==> src/rtl/vrf_seq.sv <==
// Vector register file element sequencer: streams vs1[i]/vs2[i] operand pairs to the
// execute unit under valid/ready and writes the in-order results back to vd[i].
module vrf_seq #(
   parameter int ELEMS = 8
) (
   input  logic        clk,
   input  logic        nrst,
   input  logic        cmd_valid,
   output logic        cmd_ready,
   input  logic [4:0]  cmd_vs1,
   input  logic [4:0]  cmd_vs2,
   input  logic [4:0]  cmd_vd,
   input  logic [3:0]  cmd_vl,
   output logic        ram_re,
   output logic [7:0]  ram_raddr1,
   output logic [7:0]  ram_raddr2,
   input  logic [31:0] ram_rdataA,
   input  logic [31:0] ram_rdataB,
   output logic        ram_we,
   output logic [7:0]  ram_waddr,
   output logic [31:0] ram_wdata,
   output logic        op_valid,
   input  logic        op_ready,
   output logic [31:0] op_a,
   output logic [31:0] op_b,
   output logic [2:0]  op_idx,
   input  logic        res_valid,
   input  logic [31:0] res_data,
   output logic        done,
   output logic        err
);

   localparam int         IW     = $clog2(ELEMS);
   localparam logic [3:0] VL_MAX = 4'(ELEMS);

   typedef enum logic [1:0] {
      S_IDLE,
      S_RUN,
      S_DRAIN,
      S_DONE
   } state_t;

   state_t      r_state;
   state_t      w_state_nxt;
   logic [4:0]  r_vs1;
   logic [4:0]  r_vs2;
   logic [4:0]  r_vd;
   logic [3:0]  r_vl;
   logic [3:0]  r_rcnt;
   logic [3:0]  r_wcnt;
   logic        r_op_valid;
   logic [2:0]  r_op_idx;
   logic        r_err;

   logic [3:0]  w_vl_clamp;
   logic        w_active;
   logic        w_issue;
   logic        w_we;
   logic [3:0]  w_wcnt_nxt;
   logic        w_op_valid_nxt;
   logic        w_complete;

   assign w_vl_clamp = (cmd_vl > VL_MAX) ? VL_MAX : cmd_vl;

   // NOTE: every signal written here gets a default first so no latch can be inferred.
   always_comb begin
      w_active       = (r_state == S_RUN) || (r_state == S_DRAIN);
      w_issue        = (r_state == S_RUN) && (r_rcnt < r_vl) && (!r_op_valid || op_ready);
      w_we           = w_active && res_valid && (r_wcnt < r_vl);
      w_wcnt_nxt     = r_wcnt + {3'b000, w_we};
      w_op_valid_nxt = r_op_valid;
      if (w_issue) begin
         w_op_valid_nxt = 1'b1;
      end else if (r_op_valid && op_ready) begin
         w_op_valid_nxt = 1'b0;
      end
      // Completion looks at the post-write count so done follows the final write directly.
      w_complete     = (r_rcnt == r_vl) && (w_wcnt_nxt == r_vl) && !r_op_valid;

      w_state_nxt = r_state;
      case (r_state)
         S_IDLE: begin
            if (cmd_valid) begin
               w_state_nxt = (w_vl_clamp != 4'd0) ? S_RUN : S_DONE;
            end
         end
         S_RUN: begin
            if (w_complete) begin
               w_state_nxt = S_DONE;
            end else if (r_rcnt == r_vl) begin
               w_state_nxt = S_DRAIN;
            end
         end
         S_DRAIN: begin
            if (w_complete) begin
               w_state_nxt = S_DONE;
            end
         end
         S_DONE:  w_state_nxt = S_IDLE;
         default: w_state_nxt = S_IDLE;
      endcase
   end

   // NOTE: sequential state uses non-blocking assignments only, so all registers update together.
   always_ff @(posedge clk or negedge nrst) begin
      if (!nrst) begin
         r_state    <= S_IDLE;
         r_vs1      <= '0;
         r_vs2      <= '0;
         r_vd       <= '0;
         r_vl       <= '0;
         r_rcnt     <= '0;
         r_wcnt     <= '0;
         r_op_valid <= 1'b0;
         r_op_idx   <= '0;
         r_err      <= 1'b0;
      end else begin
         r_state    <= w_state_nxt;
         r_op_valid <= w_op_valid_nxt;
         r_err      <= r_err | (res_valid && !w_we);
         if (r_state == S_IDLE) begin
            if (cmd_valid) begin
               r_vs1  <= cmd_vs1;
               r_vs2  <= cmd_vs2;
               r_vd   <= cmd_vd;
               r_vl   <= w_vl_clamp;
               r_rcnt <= '0;
               r_wcnt <= '0;
            end
         end else begin
            if (w_issue) begin
               r_rcnt   <= r_rcnt + 4'd1;
               r_op_idx <= r_rcnt[IW-1:0];
            end
            r_wcnt <= w_wcnt_nxt;
         end
      end
   end

   assign cmd_ready  = (r_state == S_IDLE);
   assign done       = (r_state == S_DONE);
   assign ram_re     = w_issue;
   assign ram_raddr1 = {r_vs1, r_rcnt[IW-1:0]};
   assign ram_raddr2 = {r_vs2, r_rcnt[IW-1:0]};
   assign ram_we     = w_we;
   assign ram_waddr  = {r_vd, r_wcnt[IW-1:0]};
   assign ram_wdata  = res_data;
   // The RAM holds its read data while ram_re is low, which keeps op_a/op_b stable on a stall.
   assign op_valid   = r_op_valid;
   assign op_idx     = r_op_idx;
   assign op_a       = ram_rdataA;
   assign op_b       = ram_rdataB;
   assign err        = r_err;

endmodule

==> config.mk <==
export PLATFORM = asap7
export DESIGN_NAME = vrf_seq
export DESIGN_NICKNAME = d
export VERILOG_FILES = /design/src/rtl/vrf_seq.sv
export SDC_FILE = /design/constraint.sdc
export NUM_CORES = 1
export LEC_CHECK = 0
export BUFFER_PORTS_ARGS = -buffer_cell BUFx3_ASAP7_75t_R
export CORE_MARGIN = 1
export CORE_UTILIZATION = 43
export CORNER = WC
export DETAILED_ROUTE_END_ITERATION = 12
export PLACE_DENSITY_LB_ADDON = 0.12
export SLEW_MARGIN = 20
export SYNTH_ARGS = -nofsm -noshare
export SYNTH_HDL_FRONTEND = slang
export SYNTH_SLANG_ARGS = --single-unit
==> constraint.sdc <==
# times in ps, capacitances in fF
create_clock -name clk -period 760 [get_ports clk]
set_input_delay 38 -clock clk [delete_from_list [all_inputs] [get_ports clk]]
set_output_delay 38 -clock clk [all_outputs]
set_load 2 [all_outputs]
* Yosys cells after proc, flatten, opt, wreduce, memory -nomap -nowiden
Index checks and enable logic that the tools add are counted.
** Cells by class
- Reduce and logical (&&, ||, !) cells :: 20
- Bitwise gates (word level) :: 2
- Equality and inequality tests :: 8
- $mul :: 0
- Order comparisons :: 3
- Divide/modulo/power cells :: 0
- $add $sub $neg :: 2
- Multiplexer cells :: 13
- Shifts and indexed selects :: 0
** Operator list (number)
- $mux 4 :: 5
- $mux 2 :: 5
- $eq 4x4->1 :: 2
- $logic_and 1x1->1 :: 8
- $lt 4x4->1 :: 2
- $pmux 2 s4 :: 1
- $reduce_and 2->1 :: 3
- $add 4x1->4 :: 1
- $add 4x1->4 const B :: 1
- $eq 2x2->1 const B :: 2
- $gt 4x4->1 const B :: 1
- $ne 2x2->1 const B :: 2
- $reduce_bool 2->1 :: 2
- $reduce_bool 4->1 :: 1
- $ne 3x2->1 const B :: 1
- $reduce_and 3->1 :: 1
- $eq 2x1->1 const B :: 1
- $logic_not 1->1 :: 2
- $logic_not 2->1 :: 1
- $logic_or 1x1->1 :: 2
- $mux 1 :: 2
- $not 1->1 :: 1
- $or 1x1->1 :: 1
** Word-level totals
- Input bits :: 120
- Memories kept :: 0
- Bits in latches :: 0
- Register bits after elaboration :: 34
- Logic and storage cells :: 58
- Output and inout port bits :: 129
- Memory bits (read-only) :: 0
- Bits in writable memories :: 0

* Longest topological paths before layout
Gate-level depths: netlist of run 1.
- Word-level depth :: 10
- Depth in mapped cells :: 9
- Mapped depth without buffers :: 7

* Worst setup path after synthesis of run 1
No wires, ideal clock.
- Path type :: register to register
- From :: register r_rcnt[0]
- To :: register r_state[0]
- Arrival :: 446.9 ps
- Period minus slack after synthesis :: 479.4 ps
- Cell stages (with the launch flop) :: 9
- Library setup time :: 32.4 ps
- Buffers on the path :: 1
- Data required time :: 727.6 ps
- Path slack :: 280.6 ps
- Path through :: DFFASRHQNx1 XNOR2x2 AND5x1 AND4x1 OA211x2 AO21x1 OA21x2 OA211x2 BUFx6f
** Between the ends
- Word-level cells in the longest chain between the ends :: 5
- Elaborated cells between the ends (all ways) :: 8
- Those cells by class :: 3 x eq/ne; 2 x mux; 3 x reduce/logical
** Ends and longest elaborated chain
- start, declared :: line 49 : logic [3:0] r_rcnt;
- start signal, assigned :: line 132 : r_rcnt <= r_rcnt + 4'd1;
- $eq 4x4->1 (*) :: line 78, 90
- $logic_and 1x1->1 (2 in series) :: line 78 : w_complete = (r_rcnt == r_vl) && (w_wcnt_nxt == r_vl) && !r_op_valid;
- $mux 2, or another cell as far along :: line 88 : if (w_complete) begin
- $pmux 2 s4 or $reduce_and 3->1 (tied branches)
- end signal, assigned :: line 118 : r_state <= w_state_nxt;
- end, declared :: line 43 : state_t r_state;
Every way passes the cells marked *; elsewhere a longest branch is shown, timed or not.
A chain may end at the register's enable or synchronous reset.

* Worst setup path in the final report of run 1
- From :: register r_state[0]
- To :: output ram_re
** Between the ends
- Word-level cells in the longest chain between the ends :: 3
** Ends and longest elaborated chain
- $eq 2x1->1 :: line 68 : w_issue = (r_state == S_RUN) && (r_rcnt < r_vl) && (!r_op_valid || op_ready);
- $logic_and 1x1->1 (2 in series) :: line 68
- end, declared :: line 14 : output logic ram_re,
Every way passes these cells.

==> results of run 1 <==
-- sequential cells by signal, indices dropped and copies added (netlist names), 2 cells and up --
register and flops:
r_vs2 5, r_rcnt 4, r_vl 4, r_vd 5
r_state 2, r_wcnt 4, r_vs1 5, op_idx 3
-- where the power goes --
group / switching, W / internal (W)
sequential: 0.00000000000000000000434 / 0.0000252
combinational: 0.00000278 / 0.00000305
clock: 0.0000135 / 0.0000140
-- routing by layer --
layer / wire (um) / up-vias / GRT usage [%]
M4: 63 / 155 / 3.26
M1: - / 824 / -
M3: 251 / 107 / 10.5
M6: 13 / 0 / 1.97
M2: 234 / 1131 / 12.5
M7: 0 / - / 0
M5: 49 / 54 / 2.66
-- worst max-delay path, delay by kind of cell (launching register included) --
| kind | cells | cell delay [ps] |
|---|---|---|
| flops | 1 | 137 |
| buf+inv | 3 | 103 |
| compound gates | 2 | 98 |
| simple gates | 1 | 56 |
-- placed cells by master (no fill, tap or decap), drive strengths merged, types with 3 or more instances in the layout --
cell,Yosys,routed
BUF,112,93
INV,38,38
DFFASRHQN,34,34
TIEHI,1,34
AO21,26,26
AND2,17,17
NAND2,12,12
AND3,10,10
OA21,8,8
OA211,6,6
XNOR2,6,6
NOR2,4,4
AOI21,3,3
OAI21,3,3
AND4,3,3
-- worst min path at each step --
stage / endpoint / cells past startpoint / start
after floorplan: err / 0 / nrst
after global placement: op_valid / 2 / op_ready
after detailed placement: op_valid / 2 / op_ready
after CTS: r_vd[4] / 3 / cmd_vd[4]
after global routing: r_vl[3] / 3 / cmd_vl[3]
final: r_vl[3] / 3 / cmd_vl[3]
-- through the flow --
step / worst slack (ps) / area, um^2 / hold slack [ps] / util, %
2_1_floorplan: 281 / 35.9 / 9.75 / -
3_3_place_gp: 284 / 34.3 / 55.2 / 44.6
3_5_place_dp: 279 / 34.6 / 53.9 / 44.9
4_1_cts: 245 / 36.2 / 1.66 / 47.0
5_1_grt: 222 / 37.4 / 1.31 / 48.6
6_report: 249 / 37.4 / 9.98 / 48.6
-- logic make-up after synthesis --
| kind of cell | synth area share, % |
|---|---|
| compound gates | 16.1 |
| xor+xnor | 3.76 |
| buf+inv | 29.2 |
| flops | 37.4 |
| other cells | 0.127 |
| simple gates | 13.5 |
-- cell type report --
class / count / share of cell area (%)
sequential: 34 / 34.4
tap: 64 / 4.98
inverter: 38 / 4.48
multi-input combinational: 113 / 30.7
timing repair buffer: 85 / 19.3
clock buffer: 8 / 2.18
tie: 34 / 3.97
==> impl_metrics.csv, run 1 <==
group,metric,value,unit
run_status,status,"complete, no violations",
worst_setup_path,critPathKind,"reg2out",
worst_setup_path,crit_fanout,8,
die,die_area,120,um^2
drt,drc,0,
sta,slew_headroom,51.1,%
global_route,grt_pass1_vias,2068,
synthesis,synth_commonest_cells,"109 x BUFx2, 37 x INVx1, 34 x DFFASRHQNx1, 26 x AO21x1, 17 x AND2x2",
clock_network,cts_tree,"done",
clock_network,cts_buffer_depth,2,
synthesis,avgSynthCellArea,0.116,um^2
worst_setup_path,cp.required,722,ps
layout,finalNetCount,431,
drt,wirelength,613,um
worst_setup_path,path_cells,"INVx1 > OA211x2 > OA21x2 > NAND2x1 > INVx1 > BUFx3",
sta,setup_viol,0,
die,ios,249,
placed_design,gp_congestion,0.558,
worst_setup_path,endpoint_kind,"output pin",
worst_setup_path,critPathArrivalTime,473,ps
global_route,grt_usage,6.07,%
sta,fin_tns_setup,0,ps
clock_network,hold_buffers,11,
drt,via_per_inst,6.04,
global_route,grt_pass1_wl,953,um
worst_setup_path,crit_slowest_cell,"DFFASRHQNx1",
sta,fin_crit_sh,67.2,%
worst_setup_path,cp-start-kind,"flip-flop",
worst_setup_path,critPathMostFrequentCell,"INVx1",
drt,ant_nets,0,
clock_network,clkLatencyLatePin,76,ps
pwr,finalPower,0.0000590,W
synthesis,synth_area_leaders,"DFFASRHQNx1 37%, BUFx2 23%, AO21x1 6.6%",
synthesis,synthCells,298,
layout,seq_area,12.9,um^2
placed_design,hpwl,453,um
drt,wire_per_inst,1.63,um
placed_design,placed_cells,341,
clock_network,clock-root-buffer,"BUFx2",
sta,finalHoldViolCount,0,
die,coreArea,77.0,um^2
global_route,globalRouteOverflowTotal,0,
worst_setup_path,crit_start,"r_state[0]",
global_route,grt_max_degree,24,
pwr,cellPowerDensity,1580,mW/mm^2
synthesis,yosysTopAreaCell,"DFFASRHQNx1",
die,die_h,11.0,um
synthesis,async_flop_share,100,%
drt,drtPass1Iterations,3,
synthesis,ys.flop_type,"DFFASRHQNx1",
pwr,p_leak,505,nW
synthesis,synth_most_common_cell,"BUFx2",
sta,max_freq,1960,MHz
clock_network,cts_resized,0,
die,initial_core_util,44.8,%
clock_network,cts-htree-levels,2,
clock_network,clock-sinks,34,
die,die_x,11.0,um
sta,tightestPinTransition,157,ps
layout,stdcell_count,376,
drt,num_vias,2271,
min_path,hold_class,"in2reg",
clock_network,clk_pin_slew_worst_paths,49,ps
die,std_cell_rows,32,
synthesis,ys_warn_count,1,
worst_setup_path,rrSetupSlack,277,ps
clock_network,cts_buffers,5,
worst_setup_path,endpoint,"ram_re",
worst_setup_path,r2r_cells,7,
layout,antenna_cells,0,
layout,area_delta_synth_final,8.58,%
synthesis,synthesis.area,34.5,um^2
clock_network,post-cts-setup-buffers,0,
drt,dr.first_iter.drc_count,39,
synthesis,synth.distinct_cells,29,
sta,fin_skew,6.81,ps
sta,period_minus_slack,511,ps
layout,n_fill_cell,433,
layout,layout-drive-gt1-share,43.6,%
worst_setup_path,max_stage_delay,137,ps
placed_design,port_buffers,56,
synthesis,ys_seq_elements,34,
flow_run,max-cap-violations,0,
layout,multiInputGateArea,11.5,um^2
synthesis,seq_area_frac_synth,37.4,%
worst_setup_path,reg2reg_from,"r_state[0]",
sta,rsz0062_at_grt,"no",
worst_setup_path,r2r_end,"r_state[0]",
sta,drv_slew,0,
synthesis,synth_top_area_share,37.4,%
pwr,peakVddDrop,544,uV
Power figures use the tool's default switching activity.
==> run 2: changes to the inputs <==
--- a/config.mk
+++ b/config.mk
@@ -7,7 +7,7 @@
 export LEC_CHECK = 0
 export BUFFER_PORTS_ARGS = -buffer_cell BUFx3_ASAP7_75t_R
 export CORE_MARGIN = 1
-export CORE_UTILIZATION = 43
+export CORE_UTILIZATION = 40
 export CORNER = WC
 export DETAILED_ROUTE_END_ITERATION = 12
 export PLACE_DENSITY_LB_ADDON = 0.12
==> constraint.sdc (replaced) <==
# times in ps, capacitances in fF
create_clock -name clk -period 470 [get_ports clk]
set_input_delay 23.5 -clock clk [delete_from_list [all_inputs] [get_ports clk]]
set_output_delay 23.5 -clock clk [all_outputs]
set_load 2 [all_outputs]
==> impl_metrics.csv, run 2 (synthesis results as in run 1) <==
group,metric,value,unit
placed_design,gp_congestion,0.574,
drt,dr.first_iter.drc_count,54,
drt,drc,0,
sta,drv_slew,0,
clock_network,clkLatencyLatePin,78,ps
drt,wirelength,667,um
global_route,grt_pass1_wl,1070,um
worst_setup_path,critPathArrivalTime,507,ps
die,ios,249,
layout,fin_util,46.3,%
sta,rsz0062_at_grt,"yes",
die,die_area,127,um^2
drt,num_vias,2364,
clock_network,cts-htree-levels,2,
die,initial_core_util,40.7,%
layout,antenna_cells,0,
placed_design,hpwl,514,um
sta,finalHoldViolCount,0,
pwr,cellPowerDensity,2470,mW/mm^2
run_status,status,"complete, no violations",
layout,n_fill_cell,484,
clock_network,cts_tree,"done",
sta,max_freq,2200,MHz
layout,finalNetCount,450,
pwr,peakVddDrop,969,uV
worst_setup_path,critPathKind,"reg2reg",
clock_network,cts_buffers,5,
layout,layout_commonest_cell,"BUFx3",
placed_design,placed_area,35.7,um^2
global_route,globalRouteOverflowTotal,0,
sta,fin_skew,8.25,ps
sta,fin_hold_ws,5.71,ps
global_route,grt_pass1_vias,2208,
drt,wire_per_inst,1.67,um
sta,period_minus_slack,455,ps
min_path,hold_path_depth,4,
layout,stdcell_count,399,
placed_design,placed_cells,357,
layout,layout_common_cells,"57 x BUFx3, 49 x BUFx2, 35 x INVx1",
sta,setup_viol,0,
clock_network,clk_pin_slew_worst_paths,53,ps
drt,ant_nets,0,
worst_setup_path,endpoint_kind,"flip-flop",
drt,via_per_inst,5.92,
die,die_x,11.3,um
die,coreArea,84.8,um^2
flow_run,max-cap-violations,0,
worst_setup_path,cp-start-kind,"flip-flop",
clock_network,clock-sinks,34,
placed_design,port_buffers,56,
layout,design_area,39.2,um^2
sta,slew_headroom,68.1,%
worst_setup_path,cp.required,523,ps
clock_network,cts_buffer_depth,2,
layout,layout-drive-gt1-share,48.0,%
die,die_h,11.3,um
global_route,grt_usage,6.60,%
layout,reg_top3,"r_vd (5), r_vs1 (5), r_vs2 (5)",
sta,tightestPinTransition,102,ps
min_path,hold_class,"in2reg",
drt,drtPass1Iterations,4,
pwr,p_leak,542,nW
layout,area_delta_synth_final,13.8,%
worst_setup_path,crit_fanout,4,
die,std_cell_rows,34,
clock_network,clock-root-buffer,"BUFx2",
worst_setup_path,r2r_cells,7,
sta,fin_crit_sh,96.8,%
global_route,grt_max_degree,35,
sta,fin_tns_setup,0,ps
run 2: critical path, cell delays in order (launching register included):
cell and delay [ps]:
DFFASRHQNx1 124, XNOR2x2 59, AND5x2 58, AND4x1 47
OA211x2 39, AO21x1 31, OA21x2 35, OA211x2 37
run 2: timing repair:
item,CTS,global route
hold buffers,30,1
gates resized for setup,0,4
setup endpoints to repair,0,2
setup buffers,0,1
hold endpoints to repair,56,12
run 2: where the power goes:
group                       switching, W  total [W]  internal, W
registers      0.00000000000000000000825  0.0000407    0.0000407
clock network                  0.0000235  0.0000455    0.0000219
logic                         0.00000466  0.0000107   0.00000554
run 2: cell type report:
| cell class | instances | area [um^2] | share of cell area [%] |
|---|---|---|---|
| clock buffers | 7 | 0.744 | 1.89 |
| clock inverters | 1 | 0.0875 | 0.223 |
| inverters | 38 | 1.71 | 4.35 |
| multi-input cells | 113 | 11.7 | 29.9 |
| flip-flops and latches | 34 | 12.9 | 32.8 |
| well taps | 68 | 1.98 | 5.05 |
| tie cells | 34 | 1.49 | 3.79 |
| repair buffers | 104 | 8.63 | 22.0 |
run 2: layer usage:
layer / vias up / global-route usage (%) / wire length [um]
M6: 0 / 1.81 / 11
M2: 1170 / 13.5 / 246
M1: 862 / - / -
M3: 116 / 11.8 / 274
M5: 50 / 2.65 / 51
M4: 166 / 3.68 / 83
M7: - / 0 / 0
run 2: final timing paths:
kind | end | slack, ps | startpoint
worst min register to register | op_idx[0] | 84 | op_idx[0]
min in group asynchronous | r_wcnt[2] | 10 | nrst
worst min-delay path | r_wcnt[2] | 6 | cmd_valid
worst max-delay path | r_state[0] | 15 | r_vl[0]
max in group asynchronous | op_valid | 330 | nrst
worst max register to register | r_state[0] | 15 | r_vl[0]
run 2: through the flow:
| stage | power [W] | setup slack, ps |
|---|---|---|
| after CTS | 0.0000974 | 6.60 |
| after floorplan | 0.0000607 | -2.07 |
| final | 0.0000969 | 15.2 |
| after detailed placement | 0.0000493 | 22.9 |
| after global routing | 0.000100 | -3.18 |
| after global placement | 0.0000493 | 27.4 |
==> run 3: changes to the inputs <==
--- a/config.mk
+++ b/config.mk
@@ -10,7 +10,9 @@
 export CORE_UTILIZATION = 40
 export CORNER = WC
 export DETAILED_ROUTE_END_ITERATION = 12
+export GPL_TIMING_DRIVEN = 0
 export PLACE_DENSITY_LB_ADDON = 0.12
+export SETUP_SLACK_MARGIN = 10.0
 export SLEW_MARGIN = 20
 export SYNTH_ARGS = -nofsm -noshare
 export SYNTH_HDL_FRONTEND = slang
==> impl_metrics.csv, run 3 (synthesis results as in run 1) <==
group,metric,value,unit
layout,reg_top3,"r_vd (5), r_vs1 (5), r_vs2 (5)",
layout,layout-drive-gt1-share,69.0,%
drt,dr_wl_m3,410,um
global_route,grt_pass1_wl,1470,um
drt,wire_per_inst,1.58,um
worst_setup_path,max_stage_delay,100,ps
sta,setup_viol,0,
global_route,grt_max_degree,35,
drt,drtPass1Iterations,4,
clock_network,cts_buffer_depth,2,
global_route,grt_pass1_vias,3523,
placed_design,gp_congestion,0.558,
drt,drc,0,
worst_setup_path,path_delay_family,"compound AO/OA/AOI/OAI gates",
drt,num_vias,3357,
worst_setup_path,endpoint_kind,"flip-flop",
sta,drv_slew,0,
worst_setup_path,crit_slowest_cell,"DFFASRHQNx1",
die,coreArea,84.8,um^2
die,std_cell_rows,34,
sta,fin_skew,6.81,ps
worst_setup_path,cp-start-kind,"flip-flop",
worst_setup_path,crit_fanout,4,
die,ios,249,
drt,ant_nets,0,
die,die_h,11.3,um
pwr,p_leak,806,nW
sta,max_freq,2210,MHz
sta,slew_headroom,30.1,%
layout,finalNetCount,662,
layout,area_delta_synth_final,62.2,%
placed_design,port_buffers,152,
drt,m4WireLength,151,um
layout,antenna_cells,0,
sta,period_minus_slack,452,ps
drt,dr.first_iter.drc_count,54,
layout,layout_commonest_cell,"BUFx2",
clock_network,clock-sinks,34,
worst_setup_path,critPathKind,"reg2reg",
clock_network,cts_buffers,5,
worst_setup_path,critPathArrivalTime,531,ps
sta,fin_crit_sh,96.3,%
flow_run,max-cap-violations,0,
global_route,grt_usage,9.06,%
clock_network,clk_pin_slew_worst_paths,48,ps
clock_network,cts_tree,"done",
global_route,globalRouteOverflowTotal,0,
layout,multiInputGateArea,11.8,um^2
sta,finalHoldViolCount,0,
clock_network,cts-htree-levels,2,
die,die_x,11.3,um
sta,tightestPinTransition,224,ps
drt,wirelength,961,um
pwr,peakVddDrop,837,uV
layout,fin_util,66.0,%
worst_setup_path,timing.critical_path.buf_inv,1,
sta,fin_tns_setup,0,ps
layout,n_fill_cell,543,
run_status,status,"complete, no violations",
min_path,hold_class,"in2reg",
worst_setup_path,cp.required,548,ps
pwr,cellPowerDensity,2130,mW/mm^2
placed_design,hpwl,797,um
worst_setup_path,critPathMostFrequentCell,"OA211x2",
worst_setup_path,path_cells,"BUFx6f > XOR2x1 > OA211x2 > OA21x2 > OA211x2 > AO21x1 > OA21x2 > OA211x2",
layout,layout_common_cells,"164 x BUFx2, 155 x BUFx3, 34 x DFFASRHQNx1, 34 x TIEHIx1, 33 x INVx1",
die,die_area,127,um^2
layout,seq_area,12.9,um^2
drt,via_per_inst,5.50,
drt,wl_m2,257,um
clock_network,clock-root-buffer,"BUFx2",
die,initial_core_util,40.7,%
sta,rsz0062_at_grt,"yes",
clock_network,clkLatencyLatePin,77,ps
[run 3: worst register-to-register path, stage by stage (launching register included)]
cell and delay [ps]:
DFFASRHQNx1 100, BUFx6f 35, XOR2x1 36, OA211x2 55, OA21x2 37, OA211x2 61, AO21x1 41, OA21x2 37
OA211x2 52
[run 3: metrics by stage]
stage / area [um^2] / cells / worst slack, ps / hold WS [ps] / total power, W
2_1_floorplan: 36.1 / 331 / -2.07 / -4.75 / 0.0000607
3_3_place_gp: 51.4 / 551 / -21.8 / 39.6 / 0.0000810
3_5_place_dp: 51.4 / 551 / -20.8 / 39.7 / 0.0000812
4_1_cts: 55.3 / 603 / 6.99 / 7.61 / 0.000120
5_1_grt: 55.9 / 610 / 8.45 / 6.42 / 0.000124
6_report: 55.9 / 610 / 17.6 / 9.19 / 0.000119
[run 3: area by class of cell]
type,instances,area share (%)
timing repair buffer,205,30.8
sequential,34,23.0
multi-input combinational,113,21.1
buffer,111,14.7
tap,68,3.54
inverter,38,3.10
tie,34,2.66
clock buffer,6,0.964
clock inverter,1,0.130
[run 3: worst paths after layout]
path | start | cells after the start | slack, ps | end
max in group asynchronous | nrst | 3 | 389 | r_vd[4]
min in group asynchronous | nrst | 3 | 27 | r_vd[3]
worst max-delay path | r_state[1] | 8 | 18 | r_state[0]
worst min register to register | op_idx[0] | 1 | 83 | op_idx[0]
worst min-delay path | cmd_valid | 4 | 9 | r_rcnt[2]
worst max register to register | r_state[1] | 8 | 18 | r_state[0]
[run 3: routing by layer]
metal  track usage, %  part of all wire, %  up-vias
M1                  -                    -     1285
M2               15.4                   27     1556
M3               16.6                   43      345
M4               5.94                   16      171
M5               7.31                   15        0
M6                  0                    0        0
M7                  0                    0        -
[run 3: repair_timing]
item / 4_1_cts / 5_1_grt
hold buffers: 31 / 0
setup buffers: 15 / 7
setup endpoints to repair: 4 / 3
gates resized for setup: 2 / 6
pin swaps: 6 / 6
endpoints found under the hold margin: 57 / 0
[run 3: where the power goes]
group	total [W]	leakage, nW	switching, W	internal (W)
Combinational	0.0000418	726	0.0000162	0.0000249
Sequential	0.0000408	71.3	0.00000000000000000000795	0.0000407
Clock	0.0000366	9.08	0.0000217	0.0000148
Total	0.000119	806	0.0000379	0.0000805
